`config.mk`:
```
export PLATFORM = asap7
export DESIGN_NAME = instr_encoder
export DESIGN_NICKNAME = d
export VERILOG_FILES = /design/src/rtl/instr_encoder.sv
export SDC_FILE = /design/constraint.sdc
export NUM_CORES = 1
export LEC_CHECK = 0
export ABC_CLOCK_PERIOD_IN_PS = 390
export BUFFER_PORTS_ARGS = -buffer_cell BUFx2_ASAP7_75t_R
export CAP_MARGIN = 20
export CORE_ASPECT_RATIO = 0.7
export CORE_UTILIZATION = 40
export CORNER = TC
export CTS_BUF_LIST = BUFx4_ASAP7_75t_R BUFx8_ASAP7_75t_R
export CTS_CLUSTER_DIAMETER = 15
export CTS_CLUSTER_SIZE = 8
export DETAILED_ROUTE_END_ITERATION = 16
export GPL_ROUTABILITY_DRIVEN = 1
export PLACE_DENSITY = 0.65
export SYNTH_ARGS = -nofsm -noshare
export SYNTH_HDL_FRONTEND = slang
export SYNTH_SLANG_ARGS = --single-unit
```
`constraint.sdc`:
```
# times in ps, capacitances in fF
create_clock -name clk -period 390 [get_ports clk]
set_input_delay 19.5 -clock clk [delete_from_list [all_inputs] [get_ports clk]]
set_output_delay 19.5 -clock clk [all_outputs]
set_load 10 [all_outputs]
```
`src/rtl/instr_encoder.sv`:
```
// rtl/instr_encoder.sv - packs decoded RV32I fields into instruction words with PC tagging and immediate checks
module instr_encoder #(
    parameter logic [31:0] BASE_PC = 32'h0000_0000,
    parameter int          CNT_W   = 16
) (
    input  logic             clk,
    input  logic             rst_n,
    input  logic             clear,
    input  logic             in_valid,
    output logic             in_ready,
    input  logic [6:0]       opcode,
    input  logic [4:0]       rd,
    input  logic [4:0]       rs1,
    input  logic [4:0]       rs2,
    input  logic [2:0]       funct3,
    input  logic [6:0]       funct7,
    input  logic [31:0]      imm,
    output logic             out_valid,
    input  logic             out_ready,
    output logic [31:0]      instr,
    output logic [31:0]      pc,
    output logic             err,
    output logic [1:0]       err_code,
    output logic [31:0]      err_pc,
    output logic [CNT_W-1:0] count
);

    localparam logic [6:0] OP_R      = 7'b0110011;
    localparam logic [6:0] OP_IMM    = 7'b0010011;
    localparam logic [6:0] OP_LOAD   = 7'b0000011;
    localparam logic [6:0] OP_JALR   = 7'b1100111;
    localparam logic [6:0] OP_STORE  = 7'b0100011;
    localparam logic [6:0] OP_BRANCH = 7'b1100011;
    localparam logic [6:0] OP_LUI    = 7'b0110111;
    localparam logic [6:0] OP_AUIPC  = 7'b0010111;
    localparam logic [6:0] OP_JAL    = 7'b1101111;

    localparam logic [1:0] E_NONE  = 2'b00;
    localparam logic [1:0] E_OPC   = 2'b01;
    localparam logic [1:0] E_RANGE = 2'b10;
    localparam logic [1:0] E_ALIGN = 2'b11;

    logic        accept;
    logic [31:0] next_pc;
    logic [31:0] enc_word;
    logic [1:0]  enc_err;
    logic        fits12;
    logic        fits13;
    logic        fits21;
    logic        is_shift;

    assign in_ready = !clear && (!out_valid || out_ready);
    assign accept   = in_valid && in_ready;

    // Each fitsN means imm is exactly the sign-extension of its low N bits.
    assign fits12   = (imm[31:11] == {21{imm[11]}});
    assign fits13   = (imm[31:12] == {20{imm[12]}});
    assign fits21   = (imm[31:20] == {12{imm[20]}});
    assign is_shift = (opcode == OP_IMM) && ((funct3 == 3'b001) || (funct3 == 3'b101));

    always_comb begin
        enc_word = 32'h0000_0013;
        enc_err  = E_NONE;
        case (opcode)
            OP_R: begin
                enc_word = {funct7, rs2, rs1, funct3, rd, opcode};
            end
            OP_IMM, OP_LOAD, OP_JALR: begin
                if (is_shift) begin
                    enc_word = {funct7, imm[4:0], rs1, funct3, rd, opcode};
                    if (imm[31:5] != 27'd0) enc_err = E_RANGE;
                end else begin
                    enc_word = {imm[11:0], rs1, funct3, rd, opcode};
                    if (!fits12) enc_err = E_RANGE;
                end
            end
            OP_STORE: begin
                enc_word = {imm[11:5], rs2, rs1, funct3, imm[4:0], opcode};
                if (!fits12) enc_err = E_RANGE;
            end
            OP_BRANCH: begin
                enc_word = {imm[12], imm[10:5], rs2, rs1, funct3, imm[4:1], imm[11], opcode};
                if (!fits13)     enc_err = E_RANGE;
                else if (imm[0]) enc_err = E_ALIGN;
            end
            OP_LUI, OP_AUIPC: begin
                enc_word = {imm[31:12], rd, opcode};
                if (imm[11:0] != 12'd0) enc_err = E_ALIGN;
            end
            OP_JAL: begin
                enc_word = {imm[20], imm[10:1], imm[11], imm[19:12], rd, opcode};
                if (!fits21)     enc_err = E_RANGE;
                else if (imm[0]) enc_err = E_ALIGN;
            end
            default: begin
                enc_err = E_OPC;
            end
        endcase
    end

    always_ff @(posedge clk or negedge rst_n) begin
        if (!rst_n) begin
            out_valid <= 1'b0;
            instr     <= 32'd0;
            pc        <= 32'd0;
            err       <= 1'b0;
            err_code  <= 2'b00;
            err_pc    <= 32'd0;
            count     <= '0;
            next_pc   <= BASE_PC;
        end else if (clear) begin
            out_valid <= 1'b0;
            err       <= 1'b0;
            err_code  <= 2'b00;
            err_pc    <= 32'd0;
            count     <= '0;
            next_pc   <= BASE_PC;
        end else if (accept) begin
            out_valid <= 1'b1;
            instr     <= enc_word;
            pc        <= next_pc;
            next_pc   <= next_pc + 32'd4;
            count     <= count + CNT_W'(1);
            // Only the first failing bundle is recorded until clear/reset.
            if ((enc_err != E_NONE) && !err) begin
                err      <= 1'b1;
                err_code <= enc_err;
                err_pc   <= next_pc;
            end
        end else if (out_ready) begin
            out_valid <= 1'b0;
        end
    end

endmodule
```
# [After elaboration in Yosys (flattened, before gate mapping)]
# Index checks and enable logic that the tools add are counted.
[word_totals] inputBits=69 register_bits=148 wordCells=70 output_inout_bits=117
[classes] addsub=2 bitwise=1 n_reduce_logical=19 n_mux=26 eq_ne=14
[ops] op="$mux W32" n=6
[ops] op="$pmux W32 S6" n=1
[ops] op="$add A32 B3 Y32 const B" n=1
[ops] op="$mux W16" n=2
[ops] op="$reduce_bool A27 Y1" n=1
[ops] op="$eq A7 B6 Y1 const B" n=3
[ops] op="$eq A7 B7 Y1 const B" n=3
[ops] op="$eq A20 B20 Y1" n=1
[ops] op="$mux W2" n=10
[ops] op="$eq A19 B19 Y1" n=1
[ops] op="$add A16 B1 Y16 const B" n=1
[ops] op="$eq A7 B5 Y1 const B" n=2
[ops] op="$pmux W2 S6" n=1
[ops] op="$reduce_bool A12 Y1" n=1
[ops] op="$eq A11 B11 Y1" n=1
[ops] op="$eq A7 B2 Y1 const B" n=1
[ops] op="$mux W1" n=6
[ops] op="$reduce_bool A2 Y1" n=3
[ops] op="$logic_and A1 B1 Y1" n=4
[ops] op="$reduce_and A2 Y1" n=2
[ops] op="$eq A3 B1 Y1 const B" n=1
[ops] op="$eq A3 B3 Y1 const B" n=1
[ops] op="$logic_not A1 Y1" n=3
[ops] op="$reduce_bool A3 Y1" n=1
[ops] op="other kinds (4)" n=5

# [Longest topological paths before layout]
# Gate-level depths: netlist (run 1).
[depth] ltp_word=10 ltp_mapped=9

# [Worst setup path before layout (run 1)]
# No wires, ideal clock.
[synth_path] path_kind="flip-flop to flip-flop" start="register next_pc[2]" end="register next_pc[31]" setup_time_ps=18.5 arrival_ps=387.2 path_stages_with_launch=9 n_path_buf=1 path_slack_ps=-15.8 synth_period_minus_slack_ps=405.8 cell_sequence="DFFASRHQNx1 -> BUFx6f -> OR3x1 -> OR5x1 -> OR5x1 -> OR4x1 -> OR3x1 -> XOR2x2 -> AND2x4"
[synth_via] elab_chain_len=3
[synth_rtl] element="from (decl)" line="44" source="logic [31:0] next_pc;"
[synth_rtl] element="from (signal assigned)" line="122" source="next_pc <= next_pc + 32'd4;"
[synth_rtl] element="$add A32 B3 Y32" line="122"
[synth_rtl] element="$mux W32" line="118" source="end else if (accept) begin"
[synth_rtl] element="$mux W32" line="111" source="end else if (clear) begin"
# No other way between the ends. The select of a mux whose other input is x is not followed.
# A chain may end at the register's enable or synchronous reset.

# [Worst setup path in the final report (run 1)]
[layout_path] start="register out_valid" end="register instr[22]"
[layout_via] elab_chain_len=5
[layout_rtl] element="from (decl)" line="18" source="output logic out_valid,"
[layout_rtl] element="from (signal assigned)" line="103" source="out_valid <= 1'b0;"
[layout_rtl] element="from (signal assigned)" line="112" source="out_valid <= 1'b0;"
[layout_rtl] element="from (signal assigned)" line="119" source="out_valid <= 1'b1;"
[layout_rtl] element="$logic_not A1 Y1" line="52" source="assign in_ready = !clear && (!out_valid || out_ready);"
[layout_rtl] element="$logic_or A1 B1 Y1" line="52"
[layout_rtl] element="$logic_and A1 B1 Y1" line="52"
[layout_rtl] element="$logic_and A1 B1 Y1" line="53" source="assign accept = in_valid && in_ready;"
[layout_rtl] element="$reduce_and A2 Y1 (no source line)"
[layout_rtl] element="to (signal assigned)" line="120" source="instr <= enc_word;"
[layout_rtl] element="to (decl)" line="20" source="output logic [31:0] instr,"
# No other way between the ends.

==> run metrics, run 1 <==
share of cells above drive strength 1 0.408; detailed-route wire length per cell 2.08 um; worst setup margin 12.9 ps; clock latency on the worst-skew pair 79 ps; Avg Cell Area, Syn 0.141 um^2; Worst Tran Pin Value 372 ps; crit path kind register to register; Compound-Gate Fraction of Synth Area 0.209; synthesized cell area 110 um^2; Final Setup Violations 0; port bufs 183; CTS buffer count 17; CTS tree built; n_diodes 0; Vias/cell 6.83; worst-path cell chain NOR2x1, BUFx3, OR3x1, BUFx3, BUFx4f, AO21x1, AO221x1, BUFx2, OA21x2, BUFx2; Netlist cell types 35; Hold Fails Final Rpt 0; critical path fanouts, max 31; row count 51; xor/xnor share of the synthesized area 0.0189; Leak 112 nW; maximum clock rate 2.65 GHz; Simple-Gate Fraction of Synth Area 0.199; max incr delay on CP 63 ps; Synth Warn # 1; final instance area 145 um^2; Hold WC Path Type input port to register; failing checks max-slew violations; Worst VDD drop 2.54 mV; CTS Buffer Depth 2; dpl ws 20.7 ps; Detailed Route WL 2.79 mm; core area 273 um^2; Final Power 0.000991 W; WHS Endpoint instr[2]$_DFFE_PN0P_; PwrDens 6820 nW/um^2; post-synthesis adder-cell area fraction 0; critical path arrival 451 ps; Iter 0 DRT Violations 255; Pre-antenna DRT Iters 5; Total Routing Usage GR 0.0973; total gr overflow 0; RSZ-0062 raised after global routing false; Worst R2R Start out_valid$_DFFE_PN0P_; Post-Synthesis Cells 782; largest family of logic cells by synthesized area compound AO/OA/AOI/OAI gates; outcome finished with violations; Pins Over Slew Limit 54; Max H-tree Level 4; #FFs+latches synth 142; GP Congestion 0.588; flop2flop setup slack 13 ps; Tmin final 377 ps; max_slew headroom -0.162; Top delay family on crit path buffers and inverters; critical path's slowest cell DFFASRHQNx1; Buf+Inv Stages, Crit Path 5; CP Launch Type register; DR vias 9132; final setup TNS 0 ps; clock sinks 142; Critical R2R Capture instr[22]$_DFFE_PN0P_; Die Span X 21.9 um; maxcap violations 0; DRC 0; antenna-violating nets left 0; critical path capture point type register; sequential share of the synthesized area 0.487; Die Area 348 um^2; Top-Level Pins 186; synthesis-to-finish area growth 31.6%; Period Utilization, post-route 0.967; Initial Util 0.405; Critical Path Stages 10; data required time of the worst path 464 ps; R2R depth 10; Worst Hold Depth 4; clock root buffer BUFx4; Reg clk slew, reported paths 17 ps; Max Clock Skew 4.73 ps; vias in the first global route 8267; Post-DP Area 134 um^2; Final Core Density 0.533; largest net degree at the start of global routing 103; Final #Nets 1293; first-pass GRT wire length 4.26 mm; hold path start opcode[0]; hpwl dp 2.00 mm; Die H 15.9 um
cell families (layout without fill, tap and decap cells):
logic type,after synthesis,after routing
buf+inv,178,490
compound gates,209,209
xor+xnor,13,13
other cells,2,144
flops,142,142
simple gates,238,238
synth_stat cells, drive strengths merged:
library cell | n | area share
OR3 | 26 | 0.021
AND3 | 36 | 0.029
OAI21 | 44 | 0.046
AOI22 | 3 | 0.0040
XNOR2 | 6 | 0.0087
TIEHI | 1 | 0.00040
AO32 | 4 | 0.0042
OA211 | 4 | 0.0042
TIELO | 1 | 0.00040
NOR3 | 3 | 0.0044
AND2 | 24 | 0.020
AO222 | 1 | 0.0016
AOI21 | 3 | 0.0032
OR2 | 39 | 0.031
BUF | 48 | 0.034
OA31 | 2 | 0.0040
DFFASRHQN | 142 | 0.49
OR5 | 15 | 0.016
AO21 | 60 | 0.048
NOR2 | 17 | 0.013
OA22 | 2 | 0.0026
OR4 | 17 | 0.016
AO221 | 26 | 0.034
AND5 | 3 | 0.0032
XOR2 | 7 | 0.010
OA21 | 58 | 0.054
AOI221 | 1 | 0.0018
AO22 | 1 | 0.0012
INV | 130 | 0.051
NAND2 | 51 | 0.041
AND4 | 7 | 0.0065
metrics by stage:
step / cells / hold slack [ps]
CTS: 1333 / 0.0712
floorplan: 924 / -1.66
global route: 1338 / 0.400
detailed placement: 1210 / 43.3
global placement: 1210 / 44.1
finish: 1338 / 5.43
flip-flops by register name, summed over array words and instances (netlist names):
| name | count |
|---|---|
| err | 1 |
| out_valid | 1 |
| pc | 30 |
| next_pc | 30 |
| instr | 31 |
| err_code | 2 |
| count | 16 |
| err_pc | 31 |
cell usage in the layout (no fill, tap or decap), types with 36 or more instances in the layout:
master / netlist / final
BUFx2: 42 / 279
DFFASRHQNx1: 142 / 142
TIEHIx1: 1 / 142
INVx1: 130 / 130
AO21x1: 60 / 60
OA21x2: 58 / 58
NAND2x1: 50 / 50
OAI21x1: 44 / 44
BUFx3: 4 / 44
OR2x2: 39 / 39
AND3x1: 36 / 36
where the power goes:
part / internal, W / switching (W) / total, W / leakage [nW]
clock: 0.000166 / 0.000177 / 0.000343 / 5.45
combinational: 0.0000993 / 0.000212 / 0.000311 / 84.3
sequential: 0.000326 / 0.0000111 / 0.000337 / 22.2
metal layers:
layer	vias up	global-route usage	wire [um]
M3	659	0.170	1200
M4	157	0.0368	318
M6	0	0	0
M2	4945	0.247	1140
M5	2	0.0277	129
M1	3369	-	-
M7	-	0	0
what timing repair did:
item / CTS / global route
gates resized for setup: 0 / 1
setup buffers: 0 / 0
endpoints found under the setup margin: 0 / 4
endpoints found under the hold margin: 70 / 9
hold buffers: 92 / 5
worst min-delay path, delay by kind of cell:
family	cells	cell delay, ps
AND/OR/NAND/NOR	2	46
buffers and inverters	1	16
AO/OA/AOI/OAI	1	16
final cells by class:
cell class,count,area (um^2)
tie,144,6.30
clock buffer,18,3.08
timing repair buffer,329,25.0
sequential,142,53.8
multi-input combinational,460,47.2
clock inverter,13,1.31
tap,102,2.97
fill,1523,128
inverter,130,5.69
how the worst max path moves through the flow:
stage,startpoint,endpoint,slack [ps]
2_1_floorplan,next_pc[6]$_DFFE_PN0P_,next_pc[19]$_DFFE_PN0P_,-9
3_3_place_gp,next_pc[11]$_DFFE_PN0P_,next_pc[31]$_DFFE_PN0P_,21
3_5_place_dp,imm[25],err_pc[13]$_DFFE_PN0P_,21
4_1_cts,out_valid$_DFFE_PN0P_,instr[22]$_DFFE_PN0P_,11
5_1_grt,out_valid$_DFFE_PN0P_,instr[22]$_DFFE_PN0P_,2
6_report,out_valid$_DFFE_PN0P_,instr[22]$_DFFE_PN0P_,13
No activity file was read; power rests on OpenSTA's default activity.
==> run 2, diff against run 1 <==
--- a/config.mk
+++ b/config.mk
@@ -5,9 +5,9 @@
 export SDC_FILE = /design/constraint.sdc
 export NUM_CORES = 1
 export LEC_CHECK = 0
-export ABC_CLOCK_PERIOD_IN_PS = 390
+export ABC_CLOCK_PERIOD_IN_PS = 460
 export BUFFER_PORTS_ARGS = -buffer_cell BUFx2_ASAP7_75t_R
-export CAP_MARGIN = 20
+export CAP_MARGIN = 30
 export CORE_ASPECT_RATIO = 0.7
 export CORE_UTILIZATION = 40
 export CORNER = TC
@@ -16,7 +16,6 @@
 export CTS_CLUSTER_SIZE = 8
 export DETAILED_ROUTE_END_ITERATION = 16
 export GPL_ROUTABILITY_DRIVEN = 1
-export PLACE_DENSITY = 0.65
 export SYNTH_ARGS = -nofsm -noshare
 export SYNTH_HDL_FRONTEND = slang
 export SYNTH_SLANG_ARGS = --single-unit
==> constraint.sdc (replaced) <==
# times in ps, capacitances in fF
create_clock -name clk -period 460 [get_ports clk]
set_input_delay 23 -clock clk [delete_from_list [all_inputs] [get_ports clk]]
set_output_delay 23 -clock clk [all_outputs]
set_load 10 [all_outputs]
==> run 2 against run 1 <==
Compared with the run above:
- design area decreased by 1.4%
- clock skew increased by 0.57 ps
- largest power group unchanged
- critical endpoint is now next_pc[31]$_DFFE_PN0P_
- core utilization decreased by 0.72 points
- non-clock buffer count decreased by 30
- the run now ends clean
==> run metrics, run 2 (synthesis results as in run 1) <==
outcome complete, no violations; critical path arrival 473 ps (+23 ps); Worst VDD drop 1.89 mV (-25%); CTS Hold Bufs 87 (-5.4%); Initial Util 0.405 (unchanged); Worst Tran Pin Value 228 ps (-144 ps); Max H-tree Level 4 (unchanged); Worst Hold Depth 3 (-1); post-CTS setup buffer count 0 (unchanged); Vias/cell 6.97 (+2.1%); Final Non-Filler Cells 1309 (-2.2%); CTS tree built; core area 273 um^2 (unchanged); Max Clock Skew 5.31 ps (+0.573 ps); Critical R2R Capture next_pc[31]$_DFFE_PN0P_; clock root buffer BUFx4; hpwl dp 2.00 mm (+0.14%); maximum clock rate 2.42 GHz (-8.6%); CTS buffer count 17 (unchanged); Hold WC Path Type input port to register; Worst R2R Start next_pc[12]$_DFFE_PN0P_; Reg clk slew, reported paths 19 ps (about the same); Fillers 1556 (+2.2%); Die H 15.9 um (unchanged); biggest regs err_pc (31), instr (31); CP Launch Type register; Iter 0 DRT Violations 305 (+20%); R2R depth 7 (-3); final setup TNS 0 ps (unchanged); vias in the first global route 8257 (-0.12%); hold path start opcode[6]; Total Routing Usage GR 0.0968 (-0.000465); DRC 0 (unchanged); GP Congestion 0.593 (+0.88%); largest net degree at the start of global routing 94 (-8.7%); WHS Endpoint instr[6]$_DFFE_PN0P_; crit path kind register to register; dpl ws 55.5 ps (+34.8 ps); Tmin final 413 ps (+35.6 ps); Top-Level Pins 186 (unchanged); CTS Buffer Depth 2 (unchanged); Die Span X 21.9 um (unchanged); first-pass GRT wire length 4.25 mm (-0.28%); detailed-route wire length per cell 2.14 um (+2.6%); share of cells above drive strength 1 0.394 (-0.0142); Pre-antenna DRT Iters 4 (-1); data required time of the worst path 521 ps (+57 ps); flop2flop setup slack 47 ps (+34 ps); worst setup margin 47.3 ps (+34.4 ps); Post-CTS Resized 0 (unchanged); Hold Fails Final Rpt 0 (unchanged); commonest non-fill, non-tap cells in the layout 272 x BUFx2, 142 x DFFASRHQNx1, 142 x TIEHIx1, 130 x INVx1, 60 x AO21x1; port bufs 183 (unchanged); DR vias 9122 (-0.11%); Final Setup Violations 0 (unchanged); clock sinks 142 (unchanged); clock latency on the worst-skew pair 80 ps (about the same); critical path fanouts, max 6 (-81%); placed cells 1187 (-1.9%); PwrDens 5940 nW/um^2 (-13%); Final #Nets 1263 (-2.3%); most common cell after layout, fill and taps aside BUFx2; RSZ-0062 raised after global routing false; Detailed Route WL 2.80 mm (+0.36%); synthesis-to-finish area growth 29.8%; n_diodes 0 (unchanged); Period Utilization, post-route 0.897 (-0.0699); antenna-violating nets left 0 (unchanged); critical path capture point type register; row count 51 (unchanged); total gr overflow 0 (unchanged); Pins Over Slew Limit 0 (-100%); maxcap violations 0 (unchanged); Die Area 348 um^2 (unchanged); Leak 108 nW (-3.6%); max_slew headroom 0.289 (+0.451)
[run 2: worst max-delay path by stage]
stage / start / to / slack, ps / depth (start not counted)
finish: next_pc[12]$_DFFE_PN0P_ / next_pc[31]$_DFFE_PN0P_ / 47 / 7
global placement: imm[20] / err_code[0]$_DFFE_PN0P_ / 58 / 9
CTS: next_pc[12]$_DFFE_PN0P_ / next_pc[31]$_DFFE_PN0P_ / 49 / 7
floorplan: next_pc[2]$_DFFE_PN0P_ / next_pc[31]$_DFFE_PN0P_ / 54 / 8
global route: next_pc[3]$_DFFE_PN0P_ / next_pc[19]$_DFFE_PN0P_ / 39 / 7
detailed placement: imm[20] / err_pc[10]$_DFFE_PN0P_ / 56 / 9
[run 2: area by class of cell]
cell class              count  area [um^2]  share of cell area
flip-flops and latches    142         53.8               0.375
tie cells                 144         6.30              0.0439
repair buffers            299         22.6               0.157
well taps                 102         2.97              0.0207
clock buffers              19         3.18              0.0222
inverters                 130         5.69              0.0396
multi-input cells         460         47.2               0.329
clock inverters            13         1.74              0.0121
[run 2: layer usage]
metal  GRT usage  vias to the layer above  routed length [um]
M1             -                     3310                   -
M3         0.168                      622                1200
M4        0.0321                      163                 270
M7             0                        -                   0
M5        0.0289                        0                 131
M6             0                        0                   0
M2         0.250                     5027                1200
[run 2: metrics by stage]
step	util	hold slack [ps]	cell area [um^2]	total power, W
global route	0.526	0.688	143	0.000880
global placement	0.484	52.5	132	0.000535
floorplan	-	1.84	117	0.000475
CTS	0.525	0.326	143	0.000858
detailed placement	0.484	52.4	132	0.000536
finish	0.526	6.92	143	0.000852
[run 2: report_power, final]
group	total, W	internal [W]	switching (W)	leakage, nW
combinational	0.000258	0.0000805	0.000178	79.8
clock	0.000308	0.000149	0.000159	5.92
sequential	0.000286	0.000276	0.0000102	22.2
total	0.000852	0.000505	0.000347	108
[run 2: worst max-delay path: stages, from the launching register on]
cell and delay [ps]:
DFFASRHQNx1 79, OR3x1 45, OR5x1 56, OR5x1 65
OR4x1 54, OR3x1 38, XOR2x2 37, AND2x4 18
==> run 3, diff against run 2 <==
--- a/config.mk
+++ b/config.mk
@@ -16,6 +16,7 @@
 export CTS_CLUSTER_SIZE = 8
 export DETAILED_ROUTE_END_ITERATION = 16
 export GPL_ROUTABILITY_DRIVEN = 1
+export PLACE_DENSITY = 0.68
 export SYNTH_ARGS = -nofsm -noshare
 export SYNTH_HDL_FRONTEND = slang
 export SYNTH_SLANG_ARGS = --single-unit
==> run 3 against run 2 <==
Compared with the run above:
- wire length is 1.1% higher
- count of clock-buffer cells in the layout stayed put
- setup slack worse by 12 ps
- sequential cell count stayed put
- die area stayed put
- combinational power hardly changed
- largest cell class unchanged
- highest routed layer unchanged
==> run metrics, run 3 (synthesis results as in run 1) <==
outcome complete, no violations; biggest regs err_pc (31), instr (31); largest net degree at the start of global routing 61 (-35%); data required time of the worst path 521 ps (about the same); port bufs 183 (unchanged); crit path kind register to register; DRC 0 (unchanged); Fillers 1467 (-5.7%); Initial Util 0.405 (unchanged); CP Launch Type register; clock sinks 142 (unchanged); critical path capture point type register; critical path fanouts, max 6 (unchanged); Die Span X 21.9 um (unchanged); Vias/cell 7.02 (+0.80%); Pins Over Slew Limit 0 (unchanged); post-CTS setup buffer count 0 (unchanged); Die H 15.9 um (unchanged); M4 WL 354 um (+31%); CTS tree built; register area 53.8 um^2 (unchanged); Period Utilization, post-route 0.924 (+0.0269); first-pass GRT wire length 4.28 mm (+0.71%); DR vias 9188 (+0.72%); Die Area 348 um^2 (unchanged); clock root buffer BUFx4; Max H-tree Level 4 (unchanged); M3 Routed Length 1.21 mm (+0.58%); CTS Hold Bufs 83 (-4.6%); Hold WC Path Type input port to asynchronous set/reset pin; Seq pwr share 0.340 (+0.004); internal power 0.000502 W (-0.74%); Reg clk slew, reported paths 18 ps (about the same); critical path arrival 486 ps (+12 ps); share of cells above drive strength 1 0.393 (-0.000503); max_slew headroom 0.586 (+0.297); RSZ-0062 raised after global routing false; Pre-antenna DRT Iters 4 (unchanged); Multi-input gate area 47.2 um^2 (unchanged); Worst R2R Start next_pc[2]$_DFFE_PN0P_; Total Routing Usage GR 0.0976 (+0.000850); Top-Level Pins 186 (unchanged); Final #Nets 1262 (-0.079%); Worst Tran Pin Value 133 ps (-94.9 ps); detailed-route wire length per cell 2.16 um (+1.1%); antenna-violating nets left 0 (unchanged); Worst VDD drop 2.14 mV (+13%); Hold Fails Final Rpt 0 (unchanged); clock latency on the worst-skew pair 80 ps (about the same); GP Congestion 0.577 (-2.7%); Leak 108 nW (-0.25%); clock share of power 0.353 (-0.008); CTS buffer count 17 (unchanged); final setup TNS 0 ps (unchanged); commonest non-fill, non-tap cells in the layout 266 x BUFx2, 142 x DFFASRHQNx1, 142 x TIEHIx1, 130 x INVx1, 60 x AO21x1; total gr overflow 0 (unchanged); Tmin final 425 ps (+12.4 ps); Final Setup Violations 0 (unchanged); CTS Buffer Depth 2 (unchanged); Detailed Route WL 2.83 mm (+1.1%); switching part of the total power 0.404 (-0.00279); hpwl dp 2.01 mm (+0.52%); maximum clock rate 2.35 GHz (-2.9%); Comb pwr share 0.307 (+0.004); PwrDens 5900 nW/um^2 (-0.75%); wl on M2 1.12 mm (-6.0%); row count 51 (unchanged); synthesis-to-finish area growth 29.2%; CP Launch Point next_pc[2]$_DFFE_PN0P_; n_diodes 0 (unchanged); worst setup margin 34.9 ps (-12.4 ps); most common cell after layout, fill and taps aside BUFx2; Max Clock Skew 5.04 ps (-0.270 ps); core area 273 um^2 (unchanged); dpl ws 41.7 ps (-13.9 ps); Net Switching 0.000341 W (-1.9%); Iter 0 DRT Violations 306 (+0.33%); maxcap violations 0 (unchanged); vias in the first global route 8254 (-0.036%)
## run 3: cell count changes in the layout (fill, tap and decap cells not counted), sizes merged
cell     before  now
BUF         318  317
CKINVDC       2    0
INV         141  143
## run 3: layout make-up
class,count,share of cell area
flip-flops and latches,142,0.377
multi-input cells,460,0.330
repair buffers,298,0.158
tie cells,144,0.0441
inverters,130,0.0398
clock buffers,19,0.0223
well taps,102,0.0208
clock inverters,13,0.00776
## run 3: power groups by stage
stage / sequential [W] / clock (W) / combinational [W]
2_1_floorplan: 0.000292 / 0 / 0.000184
3_3_place_gp: 0.000292 / 0 / 0.000243
3_5_place_dp: 0.000293 / 0 / 0.000244
4_1_cts: 0.000286 / 0.000300 / 0.000259
5_1_grt: 0.000287 / 0.000312 / 0.000268
6_report: 0.000286 / 0.000297 / 0.000259
## run 3: routing by layer
metal | track usage | part of all wire | vias to the layer above
M1 | - | - | 3308
M2 | 0.246 | 0.40 | 4984
M3 | 0.172 | 0.43 | 745
M4 | 0.0378 | 0.13 | 151
M5 | 0.0267 | 0.050 | 0
M6 | 0 | 0 | 0
M7 | 0 | 0 | -
## run 3: path summary, 6_finish.rpt
path | slack [ps] | cells past startpoint | to
max | 35 | 7 | next_pc[31]$_DFFE_PN0P_
min | 4 | 4 | next_pc[20]$_DFFE_PN0P_
max reg2reg | 35 | 7 | next_pc[31]$_DFFE_PN0P_
min reg2reg | 57 | 1 | instr[2]$_DFFE_PN0P_
max in group asynchronous | 405 | 4 | pc[7]$_DFFE_PN0P_
min in group clk | 5 | 4 | instr[2]$_DFFE_PN0P_
## run 3: per-stage QoR
stage	std cells	utilization	cell area, um^2	hold slack, ps	total power [W]
floorplan	924	-	117	1.84	0.000475
global placement	1191	0.484	132	55.4	0.000535
detailed placement	1191	0.484	132	56.2	0.000536
CTS	1306	0.523	143	0.0100	0.000845
global route	1308	0.523	143	0.0469	0.000867
finish	1308	0.523	143	3.87	0.000842
## run 3: critical path, cell delays in order (launching register included)
cell         delay, ps
DFFASRHQNx1         65
OR3x1               48
OR5x1               71
OR5x1               71
OR4x1               56
OR3x1               38
XOR2x2              36
AND2x4              18
